`config.mk`:
```
export PLATFORM = ihp-sg13g2
export DESIGN_NAME = otter_uart_tx_flat
export DESIGN_NICKNAME = d
export VERILOG_FILES = /design/src/rtl/otter_io_pkg.sv /design/src/rtl/otter_uart_tx_if.sv /design/src/rtl/uart_tx_fifo.sv /design/src/rtl/otter_uart_tx.sv /design/src/flat_wrapper.sv
export SDC_FILE = /design/constraint.sdc
export NUM_CORES = 1
export LEC_CHECK = 0
export BUFFER_PORTS_ARGS = -buffer_cell sg13g2_buf_4
export CORE_MARGIN = 25
export CORE_UTILIZATION = 40
export DETAILED_ROUTE_END_ITERATION = 8
export HOLD_SLACK_MARGIN = 0.12
export PLACE_DENSITY = 0.59
export SLEW_MARGIN = 10
export SYNTH_ARGS = -nofsm -noshare
export SYNTH_HDL_FRONTEND = slang
export SYNTH_SLANG_ARGS = --single-unit
export TNS_END_PERCENT = 1
```
`constraint.sdc`:
```
create_clock -name CLK -period 2.78 [get_ports CLK]
set_clock_uncertainty 0.15 [all_clocks]
set_input_delay 0 -clock CLK [delete_from_list [all_inputs] [get_ports CLK]]
set_output_delay 0 -clock CLK [all_outputs]
set_load 0.03 [all_outputs]
```
`src/rtl/otter_io_pkg.sv`:
```
// Shared definitions for Otter IO peripherals: UART TX state encoding,
// register offsets and STATUS bit positions.
package otter_io_pkg;

    typedef enum logic [1:0] {IDLE, START, DATA, STOP} uart_tx_state_t;

    localparam logic [31:0] UART_TXDATA_OFS = 32'd0;
    localparam logic [31:0] UART_STATUS_OFS = 32'd4;
    localparam logic [31:0] UART_DIV_OFS    = 32'd8;

    localparam int STAT_BUSY_BIT  = 0;
    localparam int STAT_FULL_BIT  = 1;
    localparam int STAT_EMPTY_BIT = 2;
    localparam int STAT_OVF_BIT   = 3;
    localparam int STAT_CNT_LSB   = 8;
    localparam int STAT_CNT_MSB   = 14;

    function automatic logic [31:0] uart_status(input logic       busy,
                                                input logic       full,
                                                input logic       empty,
                                                input logic       ovf,
                                                input logic [6:0] cnt);
        logic [31:0] s;
        s                              = '0;
        s[STAT_BUSY_BIT]               = busy;
        s[STAT_FULL_BIT]               = full;
        s[STAT_EMPTY_BIT]              = empty;
        s[STAT_OVF_BIT]                = ovf;
        s[STAT_CNT_MSB:STAT_CNT_LSB]   = cnt;
        return s;
    endfunction

endpackage

```
`src/rtl/otter_uart_tx_if.sv`:
```
// Otter MCU IOBUS bundle: the MCU is the master, peripherals are slaves.
interface otter_uart_tx_if;
    logic [31:0] IOBUS_ADDR;
    logic [31:0] IOBUS_OUT;
    logic        IOBUS_WR;
    logic [31:0] IOBUS_IN;

    modport master (output IOBUS_ADDR, IOBUS_OUT, IOBUS_WR, input IOBUS_IN);
    modport slave  (input IOBUS_ADDR, IOBUS_OUT, IOBUS_WR, output IOBUS_IN);
endinterface

```
`src/rtl/uart_tx_fifo.sv`:
```
// Byte FIFO for the UART transmitter. Full/empty derive from the fill count;
// the caller must never pop when empty nor push when full without a pop.
module uart_tx_fifo #(
    parameter int DEPTH = 8
) (
    input  logic                     CLK,
    input  logic                     RESET,
    input  logic                     i_push,
    input  logic                     i_pop,
    input  logic [7:0]               i_data,
    output logic [7:0]               o_data,
    output logic                     o_full,
    output logic                     o_empty,
    output logic [$clog2(DEPTH):0]   o_count
);
    localparam int PTR_W = $clog2(DEPTH);
    localparam int CNT_W = PTR_W + 1;

    logic [7:0]       r_mem [DEPTH];
    logic [PTR_W-1:0] r_wr_ptr;
    logic [PTR_W-1:0] r_rd_ptr;
    logic [CNT_W-1:0] r_count;

    // NOTE: storage has no reset; validity is tracked by the pointers and count.
    always_ff @(posedge CLK) begin
        if (i_push) r_mem[r_wr_ptr] <= i_data;
    end

    // NOTE: sequential state uses <= so every register samples pre-edge values.
    always_ff @(posedge CLK) begin
        if (RESET) begin
            r_wr_ptr <= '0;
            r_rd_ptr <= '0;
            r_count  <= '0;
        end else begin
            if (i_push) r_wr_ptr <= r_wr_ptr + PTR_W'(1);
            if (i_pop)  r_rd_ptr <= r_rd_ptr + PTR_W'(1);
            case ({i_push, i_pop})
                2'b10:   r_count <= r_count + CNT_W'(1);
                2'b01:   r_count <= r_count - CNT_W'(1);
                default: r_count <= r_count;
            endcase
        end
    end

    assign o_data  = r_mem[r_rd_ptr];
    assign o_full  = (r_count == CNT_W'(DEPTH));
    assign o_empty = (r_count == '0);
    assign o_count = r_count;
endmodule

```
`src/rtl/otter_uart_tx.sv`:
```
// Memory-mapped 8N1 UART transmitter on the Otter IOBUS (TXDATA/STATUS/DIVISOR).
// Define UART_TX_INTR_EN to add the one-cycle INTR_TX transmit-done pulse.
module otter_uart_tx
    import otter_io_pkg::*;
#(
    parameter logic [31:0] BASE_ADDR    = 32'h1100_0400,
    parameter int          FIFO_DEPTH   = 8,
    parameter int          CLKS_PER_BIT = 868
) (
    input  logic              CLK,
    input  logic              RESET,
    otter_uart_tx_if.slave    bus,
    output logic              TX
`ifdef UART_TX_INTR_EN
    ,
    output logic              INTR_TX
`endif
);
    localparam int CNT_W = $clog2(FIFO_DEPTH) + 1;

    uart_tx_state_t   r_state;
    logic [15:0]      r_div;
    logic [15:0]      r_baud;
    logic [2:0]       r_bit;
    logic [7:0]       r_shift;
    logic             r_tx;
    logic             r_ovf;

    logic             w_push_req, w_push, w_pop;
    logic             w_wr_status, w_wr_div, w_baud_done;
    logic             w_full, w_empty;
    logic [7:0]       w_fifo_data;
    logic [CNT_W-1:0] w_count;
    logic             w_unused_ok;

    assign w_push_req  = bus.IOBUS_WR && (bus.IOBUS_ADDR == BASE_ADDR + UART_TXDATA_OFS);
    assign w_wr_status = bus.IOBUS_WR && (bus.IOBUS_ADDR == BASE_ADDR + UART_STATUS_OFS);
    assign w_wr_div    = bus.IOBUS_WR && (bus.IOBUS_ADDR == BASE_ADDR + UART_DIV_OFS);
    assign w_baud_done = (r_baud == 16'd0);
    assign w_pop       = !w_empty && ((r_state == IDLE) || ((r_state == STOP) && w_baud_done));
    // A full FIFO still accepts a byte when the serializer frees a slot this cycle.
    assign w_push      = w_push_req && (!w_full || w_pop);
    assign w_unused_ok = ^bus.IOBUS_OUT[31:16];

    uart_tx_fifo #(.DEPTH(FIFO_DEPTH)) u_fifo (
        .CLK     (CLK),
        .RESET   (RESET),
        .i_push  (w_push),
        .i_pop   (w_pop),
        .i_data  (bus.IOBUS_OUT[7:0]),
        .o_data  (w_fifo_data),
        .o_full  (w_full),
        .o_empty (w_empty),
        .o_count (w_count)
    );

    always_ff @(posedge CLK) begin
        if (RESET) begin
            r_div <= 16'(CLKS_PER_BIT);
            r_ovf <= 1'b0;
        end else begin
            if (w_wr_div)
                r_div <= (bus.IOBUS_OUT[15:0] == 16'd0) ? 16'd1 : bus.IOBUS_OUT[15:0];
            if (w_push_req && !w_push)
                r_ovf <= 1'b1;
            else if (w_wr_status && bus.IOBUS_OUT[STAT_OVF_BIT])
                r_ovf <= 1'b0;
        end
    end

    always_ff @(posedge CLK) begin
        if (RESET) begin
            r_state <= IDLE;
            r_baud  <= '0;
            r_bit   <= '0;
            r_shift <= '0;
            r_tx    <= 1'b1;
        end else begin
            case (r_state)
                IDLE: if (w_pop) begin
                    r_shift <= w_fifo_data;
                    r_baud  <= r_div - 16'd1;
                    r_tx    <= 1'b0;
                    r_state <= START;
                end
                START: if (w_baud_done) begin
                    r_tx    <= r_shift[0];
                    r_shift <= {1'b0, r_shift[7:1]};
                    r_bit   <= '0;
                    r_baud  <= r_div - 16'd1;
                    r_state <= DATA;
                end else r_baud <= r_baud - 16'd1;
                DATA: if (w_baud_done) begin
                    r_baud <= r_div - 16'd1;
                    if (r_bit == 3'd7) begin
                        r_tx    <= 1'b1;
                        r_state <= STOP;
                    end else begin
                        r_tx    <= r_shift[0];
                        r_shift <= {1'b0, r_shift[7:1]};
                        r_bit   <= r_bit + 3'd1;
                    end
                end else r_baud <= r_baud - 16'd1;
                STOP: if (w_baud_done) begin
                    if (w_pop) begin
                        r_shift <= w_fifo_data;
                        r_baud  <= r_div - 16'd1;
                        r_tx    <= 1'b0;
                        r_state <= START;
                    end else r_state <= IDLE;
                end else r_baud <= r_baud - 16'd1;
                default: r_state <= IDLE;
            endcase
        end
    end

    assign TX = r_tx;

    // NOTE: default assignment first so no path leaves the output unassigned (no latch).
    always_comb begin
        bus.IOBUS_IN = '0;
        if (bus.IOBUS_ADDR == BASE_ADDR + UART_STATUS_OFS)
            bus.IOBUS_IN = uart_status(r_state != IDLE, w_full, w_empty, r_ovf, 7'(w_count));
        else if (bus.IOBUS_ADDR == BASE_ADDR + UART_DIV_OFS)
            bus.IOBUS_IN = {16'd0, r_div};
    end

`ifdef UART_TX_INTR_EN
    logic r_intr;

    always_ff @(posedge CLK) begin
        if (RESET) r_intr <= 1'b0;
        else       r_intr <= (r_state == STOP) && w_baud_done && w_empty;
    end

    assign INTR_TX = r_intr;
`endif
endmodule

```
`src/flat_wrapper.sv`:
```
// flat-port wrapper written by rule: the top's interface ports become plain ports
module otter_uart_tx_flat import otter_io_pkg::*;
#(
    parameter logic [31:0] BASE_ADDR    = 32'h1100_0400,
    parameter int          FIFO_DEPTH   = 8,
    parameter int          CLKS_PER_BIT = 868
)
  (CLK, RESET, TX, bus_IOBUS_ADDR, bus_IOBUS_OUT, bus_IOBUS_WR, bus_IOBUS_IN);
  otter_uart_tx_if bus_i ();
  input  logic CLK;
  input  logic RESET;
  output logic TX;
  input wire logic [$bits(bus_i.IOBUS_ADDR)-1:0] bus_IOBUS_ADDR;
  input wire logic [$bits(bus_i.IOBUS_OUT)-1:0] bus_IOBUS_OUT;
  input wire logic [$bits(bus_i.IOBUS_WR)-1:0] bus_IOBUS_WR;
  output wire logic [$bits(bus_i.IOBUS_IN)-1:0] bus_IOBUS_IN;
  assign bus_i.IOBUS_ADDR = bus_IOBUS_ADDR;
  assign bus_i.IOBUS_OUT = bus_IOBUS_OUT;
  assign bus_i.IOBUS_WR = bus_IOBUS_WR;
  assign bus_IOBUS_IN = bus_i.IOBUS_IN;
  otter_uart_tx #(.BASE_ADDR(BASE_ADDR), .FIFO_DEPTH(FIFO_DEPTH), .CLKS_PER_BIT(CLKS_PER_BIT)) u_core (.CLK(CLK), .RESET(RESET), .bus(bus_i), .TX(TX));
endmodule
```
`ihp-sg13g2_excerpts/config.mk`:
```
# From ihp-sg13g2/config.mk (excerpt)
# A value set with ?= is a default, which the design's own settings replace.
export DONT_USE_CELLS += \
sg13g2_lgcp_1 \
sg13g2_sighold \
sg13g2_slgcp_1 \
sg13g2_dfrbp_2
export CORE_MARGIN ?= 17.5
export PLACE_DENSITY ?= 0.65
export MIN_ROUTING_LAYER    ?= Metal2
export MAX_ROUTING_LAYER    ?= Metal5
```
`ihp-sg13g2_excerpts/tech.lef`:
```
# From ihp-sg13g2/lef/sg13g2_tech.lef (excerpt)
LAYER Metal2
  TYPE ROUTING ;
  DIRECTION VERTICAL ;
  PITCH 0.48 ;
  WIDTH 0.20 ;
END Metal2
LAYER Metal3
  TYPE ROUTING ;
  DIRECTION HORIZONTAL ;
  PITCH 0.42 ;
  WIDTH 0.20 ;
END Metal3
LAYER Metal4
  TYPE ROUTING ;
  DIRECTION VERTICAL ;
  PITCH 0.48 ;
  WIDTH 0.20 ;
END Metal4
LAYER Metal5
  TYPE ROUTING ;
  DIRECTION HORIZONTAL ;
  PITCH 0.42 ;
  WIDTH 0.20 ;
END Metal5
# From ihp-sg13g2/lef/sg13g2_stdcell.lef (excerpt)
SITE CoreSite
  CLASS CORE ;
  SIZE 0.48 BY 3.78 ;
END CoreSite
```
`ihp-sg13g2_excerpts/setRC.tcl`:
```
# From ihp-sg13g2/setRC.tcl (excerpt)
# kohm/um and pF/um, for estimates until the routed wires are extracted.
set_layer_rc -layer Metal2 -resistance 2.53519E-03 -capacitance 1.69121E-04
set_layer_rc -layer Metal3 -resistance 1.54329E-03 -capacitance 1.82832E-04
set_layer_rc -layer Metal4 -resistance 6.31424E-04 -capacitance 1.66454E-04
set_layer_rc -layer Metal5 -resistance 6.84051E-04 -capacitance 8.57431E-05
set_wire_rc -signal -resistance 2.07259E-03 -capacitance 1.73072E-04
set_wire_rc -clock -resistance 2.48603E-03 -capacitance 1.44812E-04
```
`ihp-sg13g2_excerpts/cells.lib`:
```
/* Excerpt of the cell library that the flow read, with its values unchanged. It holds, for a
   selection of cell families, the type with the most total area after synthesis of run 1. Some
   cells of the worst setup path after synthesis of run 1 are included. Some of that path's arcs
   have their delay table, in full. Of an arc's conditions, only those that set its delay on the
   path are kept. The other tables are samples, cut to their first index points. Everything else is
   left out. */
/* ihp-sg13g2/lib/sg13g2_stdcell_typ_1p20V_25C.lib */
library (sg13g2_stdcell_typ_1p20V_25C) {
  delay_model : table_lookup;
  capacitive_load_unit (1,pf);
  leakage_power_unit : "1pW";
  time_unit : "1ns";
  voltage_unit : "1V";
  nom_temperature : 25;
  nom_voltage : 1.2;
  operating_conditions (sg13g2_stdcell_typ_1p20V_25C) {
    process : 1;
    temperature : 25;
    voltage : 1.2;
  }
  lu_table_template (TIMING_DELAY_7x7ds1) {
    variable_1 : input_net_transition;
    variable_2 : total_output_net_capacitance;
  }
  power_lut_template (passive_POWER_7x1ds1) {
    variable_1 : input_transition_time;
  }
  cell (sg13g2_a21oi_1) {
    area : 9.072;
    cell_leakage_power : 114.477;
    pin (Y) {
      direction : "output";
      function : "!((A1*A2)+B1)";
    }
    pin (A1) {
      direction : "input";
      capacitance : 0.00301392;
      rise_capacitance : 0.00298592;
      fall_capacitance : 0.00304192;
    }
    pin (A2) {
      direction : "input";
      capacitance : 0.00304949;
      rise_capacitance : 0.00309582;
      fall_capacitance : 0.00300316;
    }
    pin (B1) {
      direction : "input";
      capacitance : 0.00287829;
      rise_capacitance : 0.0029488;
      fall_capacitance : 0.00280779;
    }
  }
  cell (sg13g2_buf_1) {
    area : 7.2576;
    cell_leakage_power : 110.317;
    pin (X) {
      direction : "output";
      function : "A";
    }
    pin (A) {
      direction : "input";
      capacitance : 0.00226339;
      rise_capacitance : 0.00229273;
      fall_capacitance : 0.00223405;
    }
  }
  cell (sg13g2_buf_4) {
    area : 14.5152;
    pin (X) {
      direction : "output";
      function : "A";
      timing () {
        related_pin : "A";
        timing_sense : positive_unate;
        timing_type : combinational;
        cell_fall (TIMING_DELAY_7x7ds1) {
          index_1 ("0.0186, 0.0966, 0.174, 0.3294, 0.6408, 1.263, 2.5074");
          index_2 ("0.001, 0.0936, 0.156, 0.2592, 0.432, 0.72, 1.2");
          values ( \
            "0.0624446, 0.126646, 0.162059, 0.219971, 0.3164, 0.47678, 0.744084", \
            "0.0998451, 0.165055, 0.200625, 0.258456, 0.354944, 0.515315, 0.782426", \
            "0.124525, 0.191821, 0.227359, 0.285247, 0.381483, 0.541902, 0.809068", \
            "0.159644, 0.231784, 0.267445, 0.325087, 0.421314, 0.581694, 0.848629", \
            "0.206049, 0.287523, 0.324136, 0.381138, 0.476863, 0.636349, 0.903047", \
            "0.260422, 0.356317, 0.393672, 0.451581, 0.546171, 0.704788, 0.970741", \
            "0.316414, 0.433542, 0.476436, 0.536923, 0.632485, 0.792146, 1.05667" \
          );
        }
      }
    }
    pin (A) {
      direction : "input";
      capacitance : 0.00370215;
      rise_capacitance : 0.0038592;
      fall_capacitance : 0.00354511;
    }
  }
  cell (sg13g2_dfrbpq_1) {
    area : 48.9888;
    cell_leakage_power : 510.516;
    pin (Q) {
      direction : "output";
      function : "IQ";
    }
    pin (CLK) {
      direction : "input";
      capacitance : 0.00276968;
      rise_capacitance : 0.00296935;
      fall_capacitance : 0.00253673;
      internal_power () {
        rise_power (passive_POWER_7x1ds1) {
          index_1 ("0.0186, 0.0966, 0.174");
          values ( \
            "0.0110468, 0.0106605, 0.0106869" \
          );
        }
      }
    }
    pin (D) {
      direction : "input";
      capacitance : 0.00141962;
      rise_capacitance : 0.00140953;
      fall_capacitance : 0.00142972;
    }
    pin (RESET_B) {
      direction : "input";
      capacitance : 0.00508666;
      rise_capacitance : 0.00509659;
      fall_capacitance : 0.00507838;
    }
    ff (IQ,IQN) {
      clear : "RESET_B'";
      clocked_on : "CLK";
      next_state : "D";
    }
  }
  cell (sg13g2_mux2_1) {
    area : 18.144;
    cell_leakage_power : 246.339;
    pin (X) {
      direction : "output";
      function : "(!S*A0)+(S*A1)";
      timing () {
        related_pin : "S";
        timing_sense : negative_unate;
        timing_type : combinational;
        when : "(A0 * !A1)";
        cell_rise (TIMING_DELAY_7x7ds1) {
          index_1 ("0.0186, 0.0966, 0.174, 0.3294, 0.6408, 1.263, 2.5074");
          index_2 ("0.001, 0.0234, 0.039, 0.0648, 0.108, 0.18, 0.3");
          values ( \
            "0.115562, 0.184804, 0.228487, 0.300162, 0.420002, 0.619189, 0.950864", \
            "0.148863, 0.218209, 0.261906, 0.333675, 0.453421, 0.652689, 0.984593", \
            "0.169573, 0.238893, 0.282511, 0.354227, 0.473924, 0.673092, 1.00505", \
            "0.198968, 0.268352, 0.312032, 0.383808, 0.503451, 0.702602, 1.03451", \
            "0.239616, 0.309238, 0.352924, 0.424786, 0.544443, 0.743686, 1.07545", \
            "0.291374, 0.361519, 0.405289, 0.477068, 0.596893, 0.796155, 1.12786", \
            "0.354329, 0.426147, 0.46997, 0.541779, 0.661602, 0.861093, 1.19323" \
          );
        }
      }
    }
    pin (A0) {
      direction : "input";
      capacitance : 0.00278055;
      rise_capacitance : 0.00282301;
      fall_capacitance : 0.00273808;
    }
    pin (A1) {
      direction : "input";
      capacitance : 0.00288461;
      rise_capacitance : 0.0029269;
      fall_capacitance : 0.00284232;
    }
    pin (S) {
      direction : "input";
      capacitance : 0.00505031;
      rise_capacitance : 0.00509659;
      fall_capacitance : 0.00500403;
    }
  }
  cell (sg13g2_nor2_1) {
    area : 7.2576;
    cell_leakage_power : 82.9235;
    pin (Y) {
      direction : "output";
      function : "!(A+B)";
    }
    pin (A) {
      direction : "input";
      capacitance : 0.00304068;
      rise_capacitance : 0.00301218;
      fall_capacitance : 0.00306918;
    }
    pin (B) {
      direction : "input";
      capacitance : 0.00291906;
      rise_capacitance : 0.00299277;
      fall_capacitance : 0.00284534;
    }
  }
}
```
* Cells and area after synthesis of run 1, for the excerpt's cell types
** Instances and area
- dfrbpq_1 :: count 124, area of all instances 6074.6 um^2
- mux2_1 :: count 71, area of all instances 1288.2 um^2
- a21oi_1 :: count 59, area of all instances 535.2 um^2
- nor2_1 :: count 49, area of all instances 355.6 um^2
- buf_1 :: count 47, area of all instances 341.1 um^2
- buf_4 :: count 21, area of all instances 304.8 um^2
- other types (32) :: count 311, area of all instances 3590.1 um^2
- all cells :: count 682, area of all instances 12489.8 um^2

* Worst setup path after synthesis of run 1, arc by arc
OpenSTA, ideal clock, no wires.
** Launch
- Kind :: reg-to-reg
- Clock arrival at the launching flip-flop :: 0.0000 ns
** Arcs
- dfrbpq_1 :: pins CLK->Q, edge in and out rise->fall, input transition 0.0000 ns, load capacitance 0.0143 pF, cell delay 0.1778 ns, arrival at the output 0.1778 ns
- or4_1 :: pins A->X, edge in and out fall->fall, input transition 0.0526 ns, load capacitance 0.0036 pF, cell delay 0.2076 ns, arrival at the output 0.3855 ns
- buf_4 :: pins A->X, edge in and out fall->fall, input transition 0.0438 ns, load capacitance 0.0307 pF, cell delay 0.0952 ns, arrival at the output 0.4807 ns
- nor3_2 :: pins B->Y, edge in and out fall->rise, input transition 0.0387 ns, load capacitance 0.0062 pF, cell delay 0.0943 ns, arrival at the output 0.5750 ns
- a21oi_2 :: pins A2->Y, edge in and out rise->fall, input transition 0.0863 ns, load capacitance 0.0140 pF, cell delay 0.0949 ns, arrival at the output 0.6699 ns
- nor4_2 :: pins A->Y, edge in and out fall->rise, input transition 0.0654 ns, load capacitance 0.0245 pF, cell delay 0.2678 ns, arrival at the output 0.9377 ns
- nand4_1 :: pins C->Y, edge in and out rise->fall, input transition 0.2694 ns, load capacitance 0.0036 pF, cell delay 0.1621 ns, arrival at the output 1.0998 ns
- buf_4 :: pins A->X, edge in and out fall->fall, input transition 0.1000 ns, load capacitance 0.0400 pF, cell delay 0.1284 ns, arrival at the output 1.2282 ns
- mux2_1 :: pins S->X, edge in and out fall->rise, input transition 0.0468 ns, load capacitance 0.0014 pF, cell delay 0.1289 ns, arrival at the output 1.3571 ns
** End of the path
- Data arrival time :: 1.3571 ns
- Required time :: 2.5122 ns
- Setup slack :: 1.1551 ns

==> flow_summary.html, run 1 <==
<table>
<tr><th>Metric</th><th>Value</th></tr>
<tr><th colspan="2">Outcome</th></tr>
<tr><td>Run status</td><td>finished with violations</td></tr>
<tr><td>Violations in the final reports</td><td>fanout limit</td></tr>
<tr><th colspan="2">Timing</th></tr>
<tr><td>Setup TNS</td><td>0 ns</td></tr>
<tr><td>Maximum clock rate</td><td>390 MHz</td></tr>
<tr><td>Max-fanout violation count</td><td>1</td></tr>
<tr><td>Minimum period implied by the final worst setup slack</td><td>2.56 ns</td></tr>
<tr><td>Max Slew Vio Count</td><td>0</td></tr>
<tr><td>Least setup slack across all paths after layout</td><td>0.215 ns</td></tr>
<tr><td>Measured slew at the worst slew-check pin</td><td>0.389 ns</td></tr>
<tr><td>Unrepaired setup endpoints after global routing</td><td>no</td></tr>
<tr><td>Final hold vios</td><td>0</td></tr>
<tr><td># setup viols final</td><td>0</td></tr>
<tr><td>Worst max-slew margin expressed relative to the limit</td><td>84.5%</td></tr>
<tr><td>Period utilisation layout</td><td>92.3%</td></tr>
<tr><th colspan="2">Placed design</th></tr>
<tr><td>Quantity of I/O buffers inserted on ports</td><td>67</td></tr>
<tr><td>Worst setup slack after placement</td><td>0.687 ns</td></tr>
<tr><td>DP Wirelength</td><td>19,600 um</td></tr>
<tr><td>Global placement routability congestion</td><td>0.587</td></tr>
<tr><th colspan="2">Critical path</th></tr>
<tr><td>Critical path fanouts, max</td><td>8</td></tr>
<tr><td>Crit Path Category</td><td>input port to flip-flop</td></tr>
<tr><td>Required time of the worst setup path</td><td>2.88 ns</td></tr>
<tr><td>Arrival time at the worst endpoint</td><td>2.66 ns</td></tr>
<tr><td>Critical Path Source Type</td><td>input port</td></tr>
<tr><td>Kind of capture point of the worst setup path</td><td>flip-flop</td></tr>
<tr><th colspan="2">Layout</th></tr>
<tr><td>Count of nets after finishing</td><td>1,058</td></tr>
<tr><td>Fraction of final layout cells with drive strength greater than 1</td><td>13.6%</td></tr>
<tr><td>Area occupied by multi-input gates</td><td>0.00556 sq mm</td></tr>
<tr><td>Fillcell total</td><td>1,607</td></tr>
<tr><td>Growth of design area from synthesis to finish</td><td>35.2%</td></tr>
<tr><td>Ant diodes</td><td>0</td></tr>
<tr><td>Register cell area after layout</td><td>0.00607 sq mm</td></tr>
<tr><td>Share of the core filled with cells</td><td>55.1%</td></tr>
<tr><th colspan="2">Yosys</th></tr>
<tr><td>Post-Syn Instances</td><td>682</td></tr>
<tr><td>FF+latch count, synth</td><td>124</td></tr>
<tr><td>Number of distinct library cell variants in the gate-level netlist after synthesis</td><td>38</td></tr>
<tr><td>Combined area of all synthesized cells</td><td>0.0125 sq mm</td></tr>
<tr><td>Synth top area share</td><td>48.6%</td></tr>
<tr><td>Mean post-synth cell area</td><td>18.3 sq um</td></tr>
<tr><td>Count leader, synth</td><td>sg13g2_dfrbpq_1</td></tr>
<tr><td>Synth Warn #</td><td>1</td></tr>
<tr><td>Most common flop cell mapped by yosys</td><td>sg13g2_dfrbpq_1</td></tr>
<tr><td>Top post-synthesis cells by area</td><td>sg13g2_dfrbpq_1, sg13g2_mux2_1, sg13g2_mux4_1, sg13g2_a21oi_1, sg13g2_nor2_1</td></tr>
<tr><td>Yosys top cell by area</td><td>sg13g2_dfrbpq_1</td></tr>
<tr><td>Post-synth top cells</td><td>sg13g2_dfrbpq_1, sg13g2_mux2_1, sg13g2_a21oi_1</td></tr>
<tr><td>Sequential-to-total area share from yosys stat</td><td>48.6%</td></tr>
<tr><th colspan="2">Floorplan</th></tr>
<tr><td>Number of I/O pins</td><td>100</td></tr>
<tr><td>Placement Rows</td><td>46</td></tr>
<tr><td>Area inside the core boundary</td><td>0.0306 sq mm</td></tr>
<tr><td>Tap Cells</td><td>0</td></tr>
<tr><td>Total die area</td><td>0.0514 sq mm</td></tr>
<tr><td>Die extent in x</td><td>227 um</td></tr>
<tr><td>Chip height</td><td>227 um</td></tr>
<tr><td>Initial Utilization</td><td>40.8%</td></tr>
<tr><th colspan="2">Detailed routing</th></tr>
<tr><td>Remaining DRCs</td><td>0</td></tr>
<tr><td>Routed length per placed instance</td><td>27.3 um</td></tr>
<tr><td>Number of DRC violations after detailed-routing iteration 0</td><td>220</td></tr>
<tr><td>Drt via density</td><td>5.90</td></tr>
<tr><td>Total Routed Length</td><td>27,100 um</td></tr>
<tr><td>Number of nets with antenna violations after routing</td><td>0</td></tr>
<tr><td>Count of vias placed by the detailed router</td><td>5,855</td></tr>
<tr><td>Detailed-router iteration count before antenna repair</td><td>5</td></tr>
<tr><th colspan="2">Global routing</th></tr>
<tr><td>Global-route wire length before repair</td><td>41,900 um</td></tr>
<tr><td>Total track usage</td><td>7.06%</td></tr>
<tr><td>Largest net degree at the start of global routing</td><td>17</td></tr>
<tr><td>Via count of the first global-routing pass</td><td>6,096</td></tr>
<tr><td>Antenna violations before repair</td><td>0</td></tr>
<tr><td>Grt ovf</td><td>0</td></tr>
<tr><th colspan="2">Clocking</th></tr>
<tr><td>Number of H-tree branching levels</td><td>5</td></tr>
<tr><td>TritonCTS clock tree</td><td>done</td></tr>
<tr><td>CTS Root Buffer Type</td><td>sg13g2_buf_8</td></tr>
<tr><td>Maximum clock insertion buffer count</td><td>3</td></tr>
<tr><td>Number of buffers inserted during clock tree synthesis</td><td>49</td></tr>
<tr><td>Total setup buffers inserted after CTS</td><td>0</td></tr>
<tr><td>Number of clock sinks seen by CTS</td><td>124</td></tr>
<tr><td>Clock-pin slew on the worst setup and hold paths</td><td>0.02 ns</td></tr>
<tr><td>Clock latency at the later pin of the worst-skew pair</td><td>0.37 ns</td></tr>
<tr><th colspan="2">Min path</th></tr>
<tr><td>Class of the worst hold path</td><td>input port to flip-flop</td></tr>
<tr><th colspan="2">Flow run</th></tr>
<tr><td>Number of maximum-capacitance violations</td><td>0</td></tr>
<tr><th colspan="2">Power and ir drop</th></tr>
<tr><td>Power density cells</td><td>370 mW/mm^2</td></tr>
<tr><td>VDD IR-drop max</td><td>5570 uV</td></tr>
<tr><td>Static Leakage</td><td>0.988 uW</td></tr>
</table>
[cells by family (layout without fill, tap and decap cells)]
logic type / Yosys count / in the layout / share of synthesized area (%)
xor gates and xnor gates: 16 / 16 / 1.86
AOI/OAI and AO/OA: 102 / 102 / 7.99
DFF: 124 / 124 / 48.6
and+or+nand+nor: 261 / 261 / 19.4
buffers and inverters: 90 / 263 / 6.83
other: 2 / 140 / 0.116
muxes: 87 / 87 / 15.2
[critical path, cell delays in order]
cell and delay, ns:
sg13g2_dlygate4sd3_1 0.36, sg13g2_buf_4 0.10, sg13g2_nand4_1 0.21, sg13g2_nor4_2 0.30, sg13g2_dlygate4sd3_1 0.47, sg13g2_buf_8 0.09, sg13g2_buf_2 0.09, sg13g2_nand3_1 0.10
sg13g2_dlygate4sd3_1 0.42, sg13g2_a21oi_1 0.10, sg13g2_dlygate4sd3_1 0.40
[placed cells by master (no fill, tap or decap), types with 18 or more instances in the layout]
cell type / n
sg13g2_nor3_1: 21
sg13g2_buf_8: 34
sg13g2_and2_1: 19
sg13g2_mux2_1: 71
sg13g2_inv_1: 18
sg13g2_dfrbpq_1: 124
sg13g2_nor4_1: 21
sg13g2_nor2b_1: 20
sg13g2_nand3_1: 36
sg13g2_buf_4: 67
sg13g2_buf_1: 48
sg13g2_nand2_1: 45
sg13g2_dlygate4sd3_1: 78
sg13g2_o21ai_1: 19
sg13g2_a21oi_1: 59
sg13g2_nor2_1: 49
sg13g2_tiehi: 124
[per-layer routing]
layer   part of all wire (%)  routed length, um  global-route usage, %
Metal2                    54              14600                   18.0
Metal3                    43              11700                   11.0
Metal4                   3.3                888                0.00852
Metal5                     0                  0                      0
[power breakdown]
part / total, uW / internal [uW] / switching, uW
sequential: 2730 / 2630 / 97.2
combinational: 1120 / 470 / 648
clock: 2400 / 1710 / 690
[per-stage QoR]
| stage | hold WS [ns] | std cells | area [sq um] | power (uW) |
|---|---|---|---|---|
| 3_5_place_dp | 0.00379 | 862 | 14100 | 3810 |
| 5_1_grt | 0.141 | 993 | 16900 | 6480 |
| 2_1_floorplan | -0.0361 | 820 | 13500 | 3620 |
| 3_3_place_gp | 0.00280 | 862 | 14100 | 3780 |
| 4_1_cts | 0.129 | 993 | 16900 | 6260 |
| 6_report | 0.143 | 993 | 16900 | 6250 |
[sequential cells by signal (all words and copies together) (netlist names), named ones only]
register                count
u_core.u_fifo.r_mem        64
u_core.r_baud              16
u_core.r_div               16
u_core.r_shift              8
u_core.u_fifo.o_count       4
u_core.r_bit                3
u_core.u_fifo.r_rd_ptr      3
u_core.u_fifo.r_wr_ptr      3
u_core.r_state              2
u_core.TX                   1
u_core.r_ovf                1
[cell type report]
class,instances,area share (%)
clock buffers,49,8.91
clock inverters,4,0.129
inverters,14,0.451
multi-input cells,466,32.9
flip-flops and latches,124,36.0
tie cells,140,6.02
repair buffers,196,15.6
[path summary, 6_finish.rpt]
| path | start | to | slack, ns | depth (start not counted) |
|---|---|---|---|---|
| max | bus_IOBUS_ADDR[10] | u_core.r_div[12] | 0.22 | 11 |
| max reg2reg | u_core.r_baud[0] | u_core.u_fifo.r_wr_ptr[2] | 0.31 | 8 |
| min | RESET | u_core.r_div[1] | 0.14 | 4 |
| min reg2reg | u_core.r_shift[2] | u_core.r_shift[2] | 0.15 | 2 |
[timing repair]
item	in CTS	in global routing
hold buffers	78	0
resized for setup	0	1
hold endpoints to repair	114	0
setup endpoints to repair	0	3
(Power assumes the default switching activity.)
==> inputs of run 2 (changes only) <==
Settings changed: CORE_UTILIZATION 40 to 60, PLACE_DENSITY 0.59 to 0.84.
==> flow_summary.html, run 2 (same netlist as run 1, synthesis figures left out) <==
<table>
<tr><th>Metric</th><th>Value</th></tr>
<tr><th colspan="2">Outcome</th></tr>
<tr><td>Run status</td><td>finished with violations</td></tr>
<tr><td>Violations in the final reports</td><td>fanout limit</td></tr>
<tr><th colspan="2">Floorplan</th></tr>
<tr><td>Area inside the core boundary</td><td>0.0201 sq mm (-34%)</td></tr>
<tr><td>Tap Cells</td><td>0 (unchanged)</td></tr>
<tr><td>Chip height</td><td>194 um (-14%)</td></tr>
<tr><td>Total die area</td><td>0.0377 sq mm (-27%)</td></tr>
<tr><td>Placement Rows</td><td>37 (-20%)</td></tr>
<tr><td>Die extent in x</td><td>194 um (-14%)</td></tr>
<tr><td>Number of I/O pins</td><td>100 (unchanged)</td></tr>
<tr><td>Initial Utilization</td><td>62.2% (+21 points)</td></tr>
<tr><th colspan="2">Clocking</th></tr>
<tr><td>Clock latency at the later pin of the worst-skew pair</td><td>0.37 ns (about the same)</td></tr>
<tr><td>Number of H-tree branching levels</td><td>5 (unchanged)</td></tr>
<tr><td>Clock-pin slew on the worst setup and hold paths</td><td>0.03 ns (about the same)</td></tr>
<tr><td>Number of buffers inserted during clock tree synthesis</td><td>49 (unchanged)</td></tr>
<tr><td>Maximum clock insertion buffer count</td><td>3 (unchanged)</td></tr>
<tr><td>CTS Root Buffer Type</td><td>sg13g2_buf_8</td></tr>
<tr><td>Number of clock sinks seen by CTS</td><td>124 (unchanged)</td></tr>
<tr><td>TritonCTS clock tree</td><td>done</td></tr>
<tr><th colspan="2">Placed design</th></tr>
<tr><td>Quantity of I/O buffers inserted on ports</td><td>67 (unchanged)</td></tr>
<tr><td>Global placement routability congestion</td><td>0.583 (-0.70%)</td></tr>
<tr><td>DP Cell Count</td><td>859 (-0.35%)</td></tr>
<tr><td>DP Wirelength</td><td>19,500 um (-0.48%)</td></tr>
<tr><td>Worst setup slack after placement</td><td>0.740 ns (+0.0523 ns)</td></tr>
<tr><th colspan="2">Critical path</th></tr>
<tr><td>Worst reg2reg path endpoint</td><td>u_core.u_fifo.r_wr_ptr[2]</td></tr>
<tr><td>Kind of capture point of the worst setup path</td><td>flip-flop</td></tr>
<tr><td>Depth of the worst register-to-register path</td><td>8 (unchanged)</td></tr>
<tr><td>Arrival time at the worst endpoint</td><td>2.81 ns (+0.15 ns)</td></tr>
<tr><td>R2R Setup Slk</td><td>0.24 ns (-0.07 ns)</td></tr>
<tr><td>Crit Path Category</td><td>input port to flip-flop</td></tr>
<tr><td>Required time of the worst setup path</td><td>2.87 ns (about the same)</td></tr>
<tr><td>Critical path fanouts, max</td><td>3 (-5)</td></tr>
<tr><td>Source of the worst register-to-register timing path</td><td>u_core.r_baud[0]</td></tr>
<tr><td>Critical Path Source Type</td><td>input port</td></tr>
<tr><th colspan="2">Timing</th></tr>
<tr><td># setup viols final</td><td>0 (unchanged)</td></tr>
<tr><td>Setup TNS</td><td>0 ns (unchanged)</td></tr>
<tr><td>Period utilisation layout</td><td>97.8% (+5.5 points)</td></tr>
<tr><td>Unrepaired setup endpoints after global routing</td><td>no</td></tr>
<tr><td>Worst max-slew margin expressed relative to the limit</td><td>85.3% (+0.85 points)</td></tr>
<tr><td>Max Slew Vio Count</td><td>0 (unchanged)</td></tr>
<tr><td>Measured slew at the worst slew-check pin</td><td>0.368 ns (-0.0213 ns)</td></tr>
<tr><td>Final hold vios</td><td>0 (unchanged)</td></tr>
<tr><td>Least setup slack across all paths after layout</td><td>0.0624 ns (-0.153 ns)</td></tr>
<tr><td>Minimum period implied by the final worst setup slack</td><td>2.72 ns (+0.153 ns)</td></tr>
<tr><td>Max-fanout violation count</td><td>1 (unchanged)</td></tr>
<tr><td>Maximum clock rate</td><td>368 MHz (-5.6%)</td></tr>
<tr><th colspan="2">Power and ir drop</th></tr>
<tr><td>Power density cells</td><td>376 mW/mm^2 (+1.7%)</td></tr>
<tr><td>VDD IR-drop max</td><td>4550 uV (-18%)</td></tr>
<tr><td>Static Leakage</td><td>0.376 uW (-62%)</td></tr>
<tr><th colspan="2">Detailed routing</th></tr>
<tr><td>Remaining DRCs</td><td>0 (unchanged)</td></tr>
<tr><td>Drt via density</td><td>6.97 (+18%)</td></tr>
<tr><td>Total Routed Length</td><td>34,700 um (+28%)</td></tr>
<tr><td>Number of nets with antenna violations after routing</td><td>0 (unchanged)</td></tr>
<tr><td>Detailed-router iteration count before antenna repair</td><td>5 (unchanged)</td></tr>
<tr><td>Number of DRC violations after detailed-routing iteration 0</td><td>912 (+310%)</td></tr>
<tr><td>Routed length per placed instance</td><td>35.0 um (+28%)</td></tr>
<tr><td>Count of vias placed by the detailed router</td><td>6,912 (+18%)</td></tr>
<tr><th colspan="2">Layout</th></tr>
<tr><td>Count of nets after finishing</td><td>1,057 (-0.095%)</td></tr>
<tr><td>Share of the core filled with cells</td><td>84.0% (+29 points)</td></tr>
<tr><td>Ant diodes</td><td>0 (unchanged)</td></tr>
<tr><td>Register cell area after layout</td><td>0.00607 sq mm (unchanged)</td></tr>
<tr><td>Leading registers by flop count</td><td>u_core.u_fifo.r_mem (64), u_core.r_baud (16), u_core.r_div (16)</td></tr>
<tr><td>Most frequent cells in the layout</td><td>sg13g2_dfrbpq_1, sg13g2_tiehi, sg13g2_dlygate4sd3_1</td></tr>
<tr><td>Number of flip-flops in the largest register</td><td>64 (unchanged)</td></tr>
<tr><td>Area occupied by multi-input gates</td><td>0.00556 sq mm (unchanged)</td></tr>
<tr><td>Fraction of final layout cells with drive strength greater than 1</td><td>13.3% (-0.29 points)</td></tr>
<tr><td>Fin cells</td><td>992 (-0.10%)</td></tr>
<tr><td>Fillcell total</td><td>550 (-66%)</td></tr>
<tr><td>Register with the highest flop count</td><td>u_core.u_fifo.r_mem</td></tr>
<tr><td>Growth of design area from synthesis to finish</td><td>35.1%</td></tr>
<tr><th colspan="2">Global routing</th></tr>
<tr><td>Total track usage</td><td>12.7% (+5.6 points)</td></tr>
<tr><td>Via count of the first global-routing pass</td><td>6,828 (+12%)</td></tr>
<tr><td>Global-route wire length before repair</td><td>53,100 um (+27%)</td></tr>
<tr><td>Antenna violations before repair</td><td>0 (unchanged)</td></tr>
<tr><td>Largest net degree at the start of global routing</td><td>17 (unchanged)</td></tr>
<tr><td>Grt ovf</td><td>0 (unchanged)</td></tr>
<tr><th colspan="2">Min path</th></tr>
<tr><td>Hold_sp</td><td>u_core.r_shift[3]</td></tr>
<tr><td>Destination of the worst hold path</td><td>u_core.r_shift[3]</td></tr>
<tr><td>Class of the worst hold path</td><td>flip-flop to flip-flop</td></tr>
<tr><td>WHS Path Cells</td><td>2 (-2)</td></tr>
<tr><th colspan="2">Flow run</th></tr>
<tr><td>Number of maximum-capacitance violations</td><td>0 (unchanged)</td></tr>
</table>
run 2: cell count changes in the layout (fill, tap and decap cells not counted):
cell | before | now
sg13g2_buf_8 | 34 | 33
sg13g2_buf_1 | 48 | 49
sg13g2_dlygate4sd3_1 | 78 | 79
sg13g2_buf_2 | 2 | 0
run 2: where the power goes:
part / total [uW] / switching, uW / internal (uW)
Combinational: 1160 / 698 / 466
Clock: 2450 / 742 / 1710
Sequential: 2730 / 98.9 / 2630
Total: 6350 / 1540 / 4810
run 2: what timing repair did:
item	in CTS	in global routing
hold endpoints to repair	109	0
endpoints found under the setup margin	0	6
hold buffers	79	0
setup buffers	0	1
gates resized for setup	0	1
run 2: cell type report:
type | count | area share (%)
repair buffers | 195 | 15.5
tie cells | 140 | 6.02
clock buffers | 49 | 8.92
multi-input cells | 466 | 33.0
flip-flops and latches | 124 | 36.0
clock inverters | 4 | 0.129
inverters | 14 | 0.452
run 2: worst max-delay path by stage:
stage                  startpoint                         to  cells after the start
2_1_floorplan    u_core.r_baud[0]  u_core.u_fifo.r_mem[5][7]                      8
3_3_place_gp     u_core.r_baud[0]  u_core.u_fifo.r_mem[1][0]                      7
3_5_place_dp     u_core.r_baud[0]  u_core.u_fifo.r_mem[5][2]                      7
4_1_cts        bus_IOBUS_ADDR[14]            u_core.r_div[4]                     11
5_1_grt        bus_IOBUS_ADDR[14]  u_core.u_fifo.r_wr_ptr[2]                     11
6_report       bus_IOBUS_ADDR[14]  u_core.u_fifo.r_wr_ptr[2]                     11
run 2: through the flow:
stage,total power [uW],cell area (sq um),hold WS (ns)
2_1_floorplan,3620,13500,-0.0361
5_1_grt,6540,16900,0.175
3_5_place_dp,3780,14000,0.0432
6_report,6350,16900,0.151
3_3_place_gp,3740,14000,0.0349
4_1_cts,6210,16900,0.150
run 2: critical path: stages:
cell and delay (ns):
sg13g2_dlygate4sd3_1 0.36, sg13g2_buf_4 0.08, sg13g2_nor4_1 0.16, sg13g2_nand4_1 0.29
sg13g2_dlygate4sd3_1 0.50, sg13g2_nor4_2 0.20, sg13g2_dlygate4sd3_1 0.48, sg13g2_nand3b_1 0.14
sg13g2_o21ai_1 0.12, sg13g2_a21oi_1 0.09, sg13g2_dlygate4sd3_1 0.40
run 2: per-layer routing:
layer | vias to the layer above | track usage (%) | wire, um
Metal3 | 579 | 16.5 | 12800
Metal4 | 20 | 2.07 | 4280
Metal1 | 2999 | - | -
Metal5 | - | 0 | 92
Metal2 | 3314 | 34.6 | 17500
==> inputs of run 3 (changes only) <==
Settings changed: RECOVER_POWER set to 50.
==> flow_summary.html, run 3 (same netlist as run 1, synthesis figures left out) <==
<table>
<tr><th>Metric</th><th>Value</th></tr>
<tr><th colspan="2">Floorplan</th></tr>
<tr><td>Total die area</td><td>0.0377 sq mm (unchanged)</td></tr>
<tr><td>Chip height</td><td>194 um (unchanged)</td></tr>
<tr><td>Placement Rows</td><td>37 (unchanged)</td></tr>
<tr><td>Initial Utilization</td><td>62.2% (unchanged)</td></tr>
<tr><td>Area inside the core boundary</td><td>0.0201 sq mm (unchanged)</td></tr>
<tr><td>Die extent in x</td><td>194 um (unchanged)</td></tr>
<tr><td>Tap Cells</td><td>0 (unchanged)</td></tr>
<tr><td>Number of I/O pins</td><td>100 (unchanged)</td></tr>
<tr><th colspan="2">Detailed routing</th></tr>
<tr><td>Count of vias placed by the detailed router</td><td>6,906 (-0.087%)</td></tr>
<tr><td>Drt via density</td><td>6.96 (about the same)</td></tr>
<tr><td>Routed length per placed instance</td><td>35.0 um (+0.10%)</td></tr>
<tr><td>Remaining DRCs</td><td>0 (unchanged)</td></tr>
<tr><td>Number of DRC violations after detailed-routing iteration 0</td><td>853 (-6.5%)</td></tr>
<tr><td>Total Routed Length</td><td>34,700 um (+0.10%)</td></tr>
<tr><td>Detailed-router iteration count before antenna repair</td><td>7 (+2)</td></tr>
<tr><td>Wl on Metal2</td><td>18,100 um (+3.7%)</td></tr>
<tr><td>Metal4 WL post-DR</td><td>3620 um (-15%)</td></tr>
<tr><td>Metal3 wire length</td><td>12,900 um (+0.18%)</td></tr>
<tr><td>Number of nets with antenna violations after routing</td><td>0 (unchanged)</td></tr>
<tr><th colspan="2">Layout</th></tr>
<tr><td>Most frequent cells in the layout</td><td>sg13g2_dfrbpq_1, sg13g2_tiehi, sg13g2_dlygate4sd3_1</td></tr>
<tr><td>Growth of design area from synthesis to finish</td><td>33.8%</td></tr>
<tr><td>Fraction of final layout cells with drive strength greater than 1</td><td>11.0% (-2.3 points)</td></tr>
<tr><td>Count of nets after finishing</td><td>1,057 (unchanged)</td></tr>
<tr><td>Leading registers by flop count</td><td>u_core.u_fifo.r_mem (64), u_core.r_baud (16), u_core.r_div (16)</td></tr>
<tr><td>Ant diodes</td><td>0 (unchanged)</td></tr>
<tr><td>Register with the highest flop count</td><td>u_core.u_fifo.r_mem</td></tr>
<tr><td>Number of flip-flops in the largest register</td><td>64 (unchanged)</td></tr>
<tr><th colspan="2">Clocking</th></tr>
<tr><td>Maximum clock insertion buffer count</td><td>3 (unchanged)</td></tr>
<tr><td>Number of buffers inserted during clock tree synthesis</td><td>49 (unchanged)</td></tr>
<tr><td>Clock latency at the later pin of the worst-skew pair</td><td>0.37 ns (about the same)</td></tr>
<tr><td>Number of clock sinks seen by CTS</td><td>124 (unchanged)</td></tr>
<tr><td>TritonCTS clock tree</td><td>done</td></tr>
<tr><td>Clock-pin slew on the worst setup and hold paths</td><td>0.03 ns (about the same)</td></tr>
<tr><td>CTS Root Buffer Type</td><td>sg13g2_buf_8</td></tr>
<tr><td>Number of H-tree branching levels</td><td>5 (unchanged)</td></tr>
<tr><th colspan="2">Global routing</th></tr>
<tr><td>Grt ovf</td><td>0 (unchanged)</td></tr>
<tr><td>Largest net degree at the start of global routing</td><td>17 (unchanged)</td></tr>
<tr><td>Total track usage</td><td>12.7% (unchanged)</td></tr>
<tr><td>Antenna violations before repair</td><td>0 (unchanged)</td></tr>
<tr><td>Via count of the first global-routing pass</td><td>6,828 (unchanged)</td></tr>
<tr><td>Global-route wire length before repair</td><td>53,100 um (unchanged)</td></tr>
<tr><th colspan="2">Critical path</th></tr>
<tr><td>Critical path fanouts, max</td><td>3 (unchanged)</td></tr>
<tr><td>Critical path endpoint</td><td>u_core.u_fifo.r_wr_ptr[2]</td></tr>
<tr><td>R2R Setup Slk</td><td>0.15 ns (-0.09 ns)</td></tr>
<tr><td>Depth of the worst register-to-register path</td><td>8 (unchanged)</td></tr>
<tr><td>Cell with the largest stage delay on the worst path</td><td>sg13g2_dlygate4sd3_1</td></tr>
<tr><td>Cell type group with the largest total delay on the critical path</td><td>buffers and inverters</td></tr>
<tr><td>Worst reg2reg path endpoint</td><td>u_core.u_fifo.r_wr_ptr[2]</td></tr>
<tr><td>Arrival time at the worst endpoint</td><td>2.72 ns (-0.09 ns)</td></tr>
<tr><td>Largest stage delay on the critical path</td><td>0.48 ns (-0.02 ns)</td></tr>
<tr><td>Source of the worst register-to-register timing path</td><td>u_core.r_baud[9]</td></tr>
<tr><td>Total number of cells along the worst setup path</td><td>11 (unchanged)</td></tr>
<tr><td>Required time of the worst setup path</td><td>2.87 ns (about the same)</td></tr>
<tr><td>Most common cell on crit path</td><td>sg13g2_dlygate4sd3_1</td></tr>
<tr><td>Combined buffer and inverter count along the critical path</td><td>5 (unchanged)</td></tr>
<tr><td>Cell-by-cell listing of the critical path</td><td>dlygate4sd3_1 -&gt; buf_4 -&gt; nor4_1 -&gt; nand4_1 -&gt; dlygate4sd3_1 -&gt; nor4_2 -&gt; dlygate4sd3_1 -&gt; nand3b_1 -&gt; o21ai_1 -&gt; a21oi_1 -&gt; dlygate4sd3_1</td></tr>
<tr><td>CP startpoint</td><td>bus_IOBUS_ADDR[14]</td></tr>
<tr><td>Crit Path Category</td><td>input port to flip-flop</td></tr>
<tr><td>Critical Path Source Type</td><td>input port</td></tr>
<tr><td>Kind of capture point of the worst setup path</td><td>flip-flop</td></tr>
<tr><th colspan="2">Power and ir drop</th></tr>
<tr><td>VDD IR-drop max</td><td>4190 uV (-7.9%)</td></tr>
<tr><td>Total power consumption of the routed design</td><td>6330 uW (-0.25%)</td></tr>
<tr><td>Static Leakage</td><td>0.379 uW (+0.80%)</td></tr>
<tr><td>Power density cells</td><td>379 mW/mm^2 (+0.73%)</td></tr>
<tr><th colspan="2">Timing</th></tr>
<tr><td>Period utilisation layout</td><td>94.5% (-3.3 points)</td></tr>
<tr><td>Measured slew at the worst slew-check pin</td><td>0.427 ns (+0.0589 ns)</td></tr>
<tr><td>Unrepaired setup endpoints after global routing</td><td>no</td></tr>
<tr><td>Final hold vios</td><td>0 (unchanged)</td></tr>
<tr><td>Maximum clock rate</td><td>381 MHz (+3.5%)</td></tr>
<tr><td>Minimum period implied by the final worst setup slack</td><td>2.63 ns (-0.0918 ns)</td></tr>
<tr><td>Setup TNS</td><td>0 ns (unchanged)</td></tr>
<tr><td>Max-fanout violation count</td><td>1 (unchanged)</td></tr>
<tr><td>Worst max-slew margin expressed relative to the limit</td><td>83.0% (-2.4 points)</td></tr>
<tr><td># setup viols final</td><td>0 (unchanged)</td></tr>
<tr><td>Worst slack on hold paths</td><td>0.151 ns (-0.000416 ns)</td></tr>
<tr><td>Max Slew Vio Count</td><td>0 (unchanged)</td></tr>
<tr><th colspan="2">Min path</th></tr>
<tr><td>Class of the worst hold path</td><td>flip-flop to flip-flop</td></tr>
<tr><td>WHS Path Cells</td><td>2 (unchanged)</td></tr>
<tr><th colspan="2">Outcome</th></tr>
<tr><td>Violations in the final reports</td><td>fanout limit</td></tr>
<tr><td>Run status</td><td>finished with violations</td></tr>
<tr><th colspan="2">Placed design</th></tr>
<tr><td>DP Wirelength</td><td>19,500 um (unchanged)</td></tr>
<tr><td>Quantity of I/O buffers inserted on ports</td><td>67 (unchanged)</td></tr>
<tr><td>Global placement routability congestion</td><td>0.583 (unchanged)</td></tr>
<tr><th colspan="2">Flow run</th></tr>
<tr><td>Number of maximum-capacitance violations</td><td>0 (unchanged)</td></tr>
</table>
run 3: cell count changes in the layout (fill, tap and decap cells not counted):
cell / previous run / this run
sg13g2_nor4_1: 21 / 23
sg13g2_buf_4: 67 / 51
sg13g2_nor2_1: 49 / 50
sg13g2_a21oi_1: 59 / 61
sg13g2_nor3_1: 21 / 22
sg13g2_buf_1: 49 / 65
sg13g2_nand2_2: 1 / 0
sg13g2_nand2_1: 45 / 46
sg13g2_nor4_2: 7 / 5
sg13g2_nor2_2: 2 / 1
sg13g2_nor3_2: 3 / 2
sg13g2_a21oi_2: 2 / 0
run 3: how the worst min path moves through the flow:
stage | from | to | slack [ns]
4_1_cts | u_core.r_shift[7] | u_core.r_shift[7] | 0.15
6_report | u_core.r_shift[3] | u_core.r_shift[3] | 0.15
3_3_place_gp | bus_IOBUS_OUT[10] | u_core.r_div[10] | 0.03
2_1_floorplan | bus_IOBUS_OUT[10] | u_core.r_div[10] | -0.04
5_1_grt | u_core.u_fifo.r_mem[5][5] | u_core.u_fifo.r_mem[5][5] | 0.17
3_5_place_dp | bus_IOBUS_OUT[14] | u_core.r_div[14] | 0.04
run 3: cell type report:
class,count,area [sq um]
flip-flops and latches,124,6070
multi-input cells,466,5510
fillers,576,3370
repair buffers,195,2500
clock buffers,49,1500
tie cells,140,1020
inverters,14,76.2
clock inverters,4,21.8
run 3: repair_timing:
item	4_1_cts	5_1_grt
gates resized for setup	0	1
setup buffers	0	1
setup endpoints to repair	0	6
hold buffers	79	0
hold endpoints to repair	109	0
run 3: metrics by stage:
step	util [%]	cells	setup WS, ns	cell area (sq um)
floorplan	-	820	1.16	13500
global placement	69.9	859	0.797	14000
detailed placement	69.9	859	0.740	14000
CTS	84.0	991	0.0840	16900
global route	83.2	992	0.0449	16700
finish	83.2	992	0.154	16700
run 3: report_power, final:
group | switching, uW | total (uW) | internal (uW)
Combinational | 694 | 1150 | 459
Sequential | 97.9 | 2730 | 2630
Clock | 739 | 2450 | 1710
Total | 1530 | 6330 | 4800
run 3: layer usage:
layer,share of wire [%],GRT usage (%),vias to the layer above
Metal1,-,-,2998
Metal2,52,34.6,3338
Metal5,0.35,0,-
Metal4,10,2.07,18
Metal3,37,16.5,552
run 3: worst reg2reg max path, delay by kind of cell (launching register included):
| kind | cells | stage delay, ns |
|---|---|---|
| and+or+nand+nor | 4 | 0.91 |
| buffers and inverters | 2 | 0.89 |
| AOI/OAI and AO/OA | 2 | 0.34 |
| DFF | 1 | 0.22 |
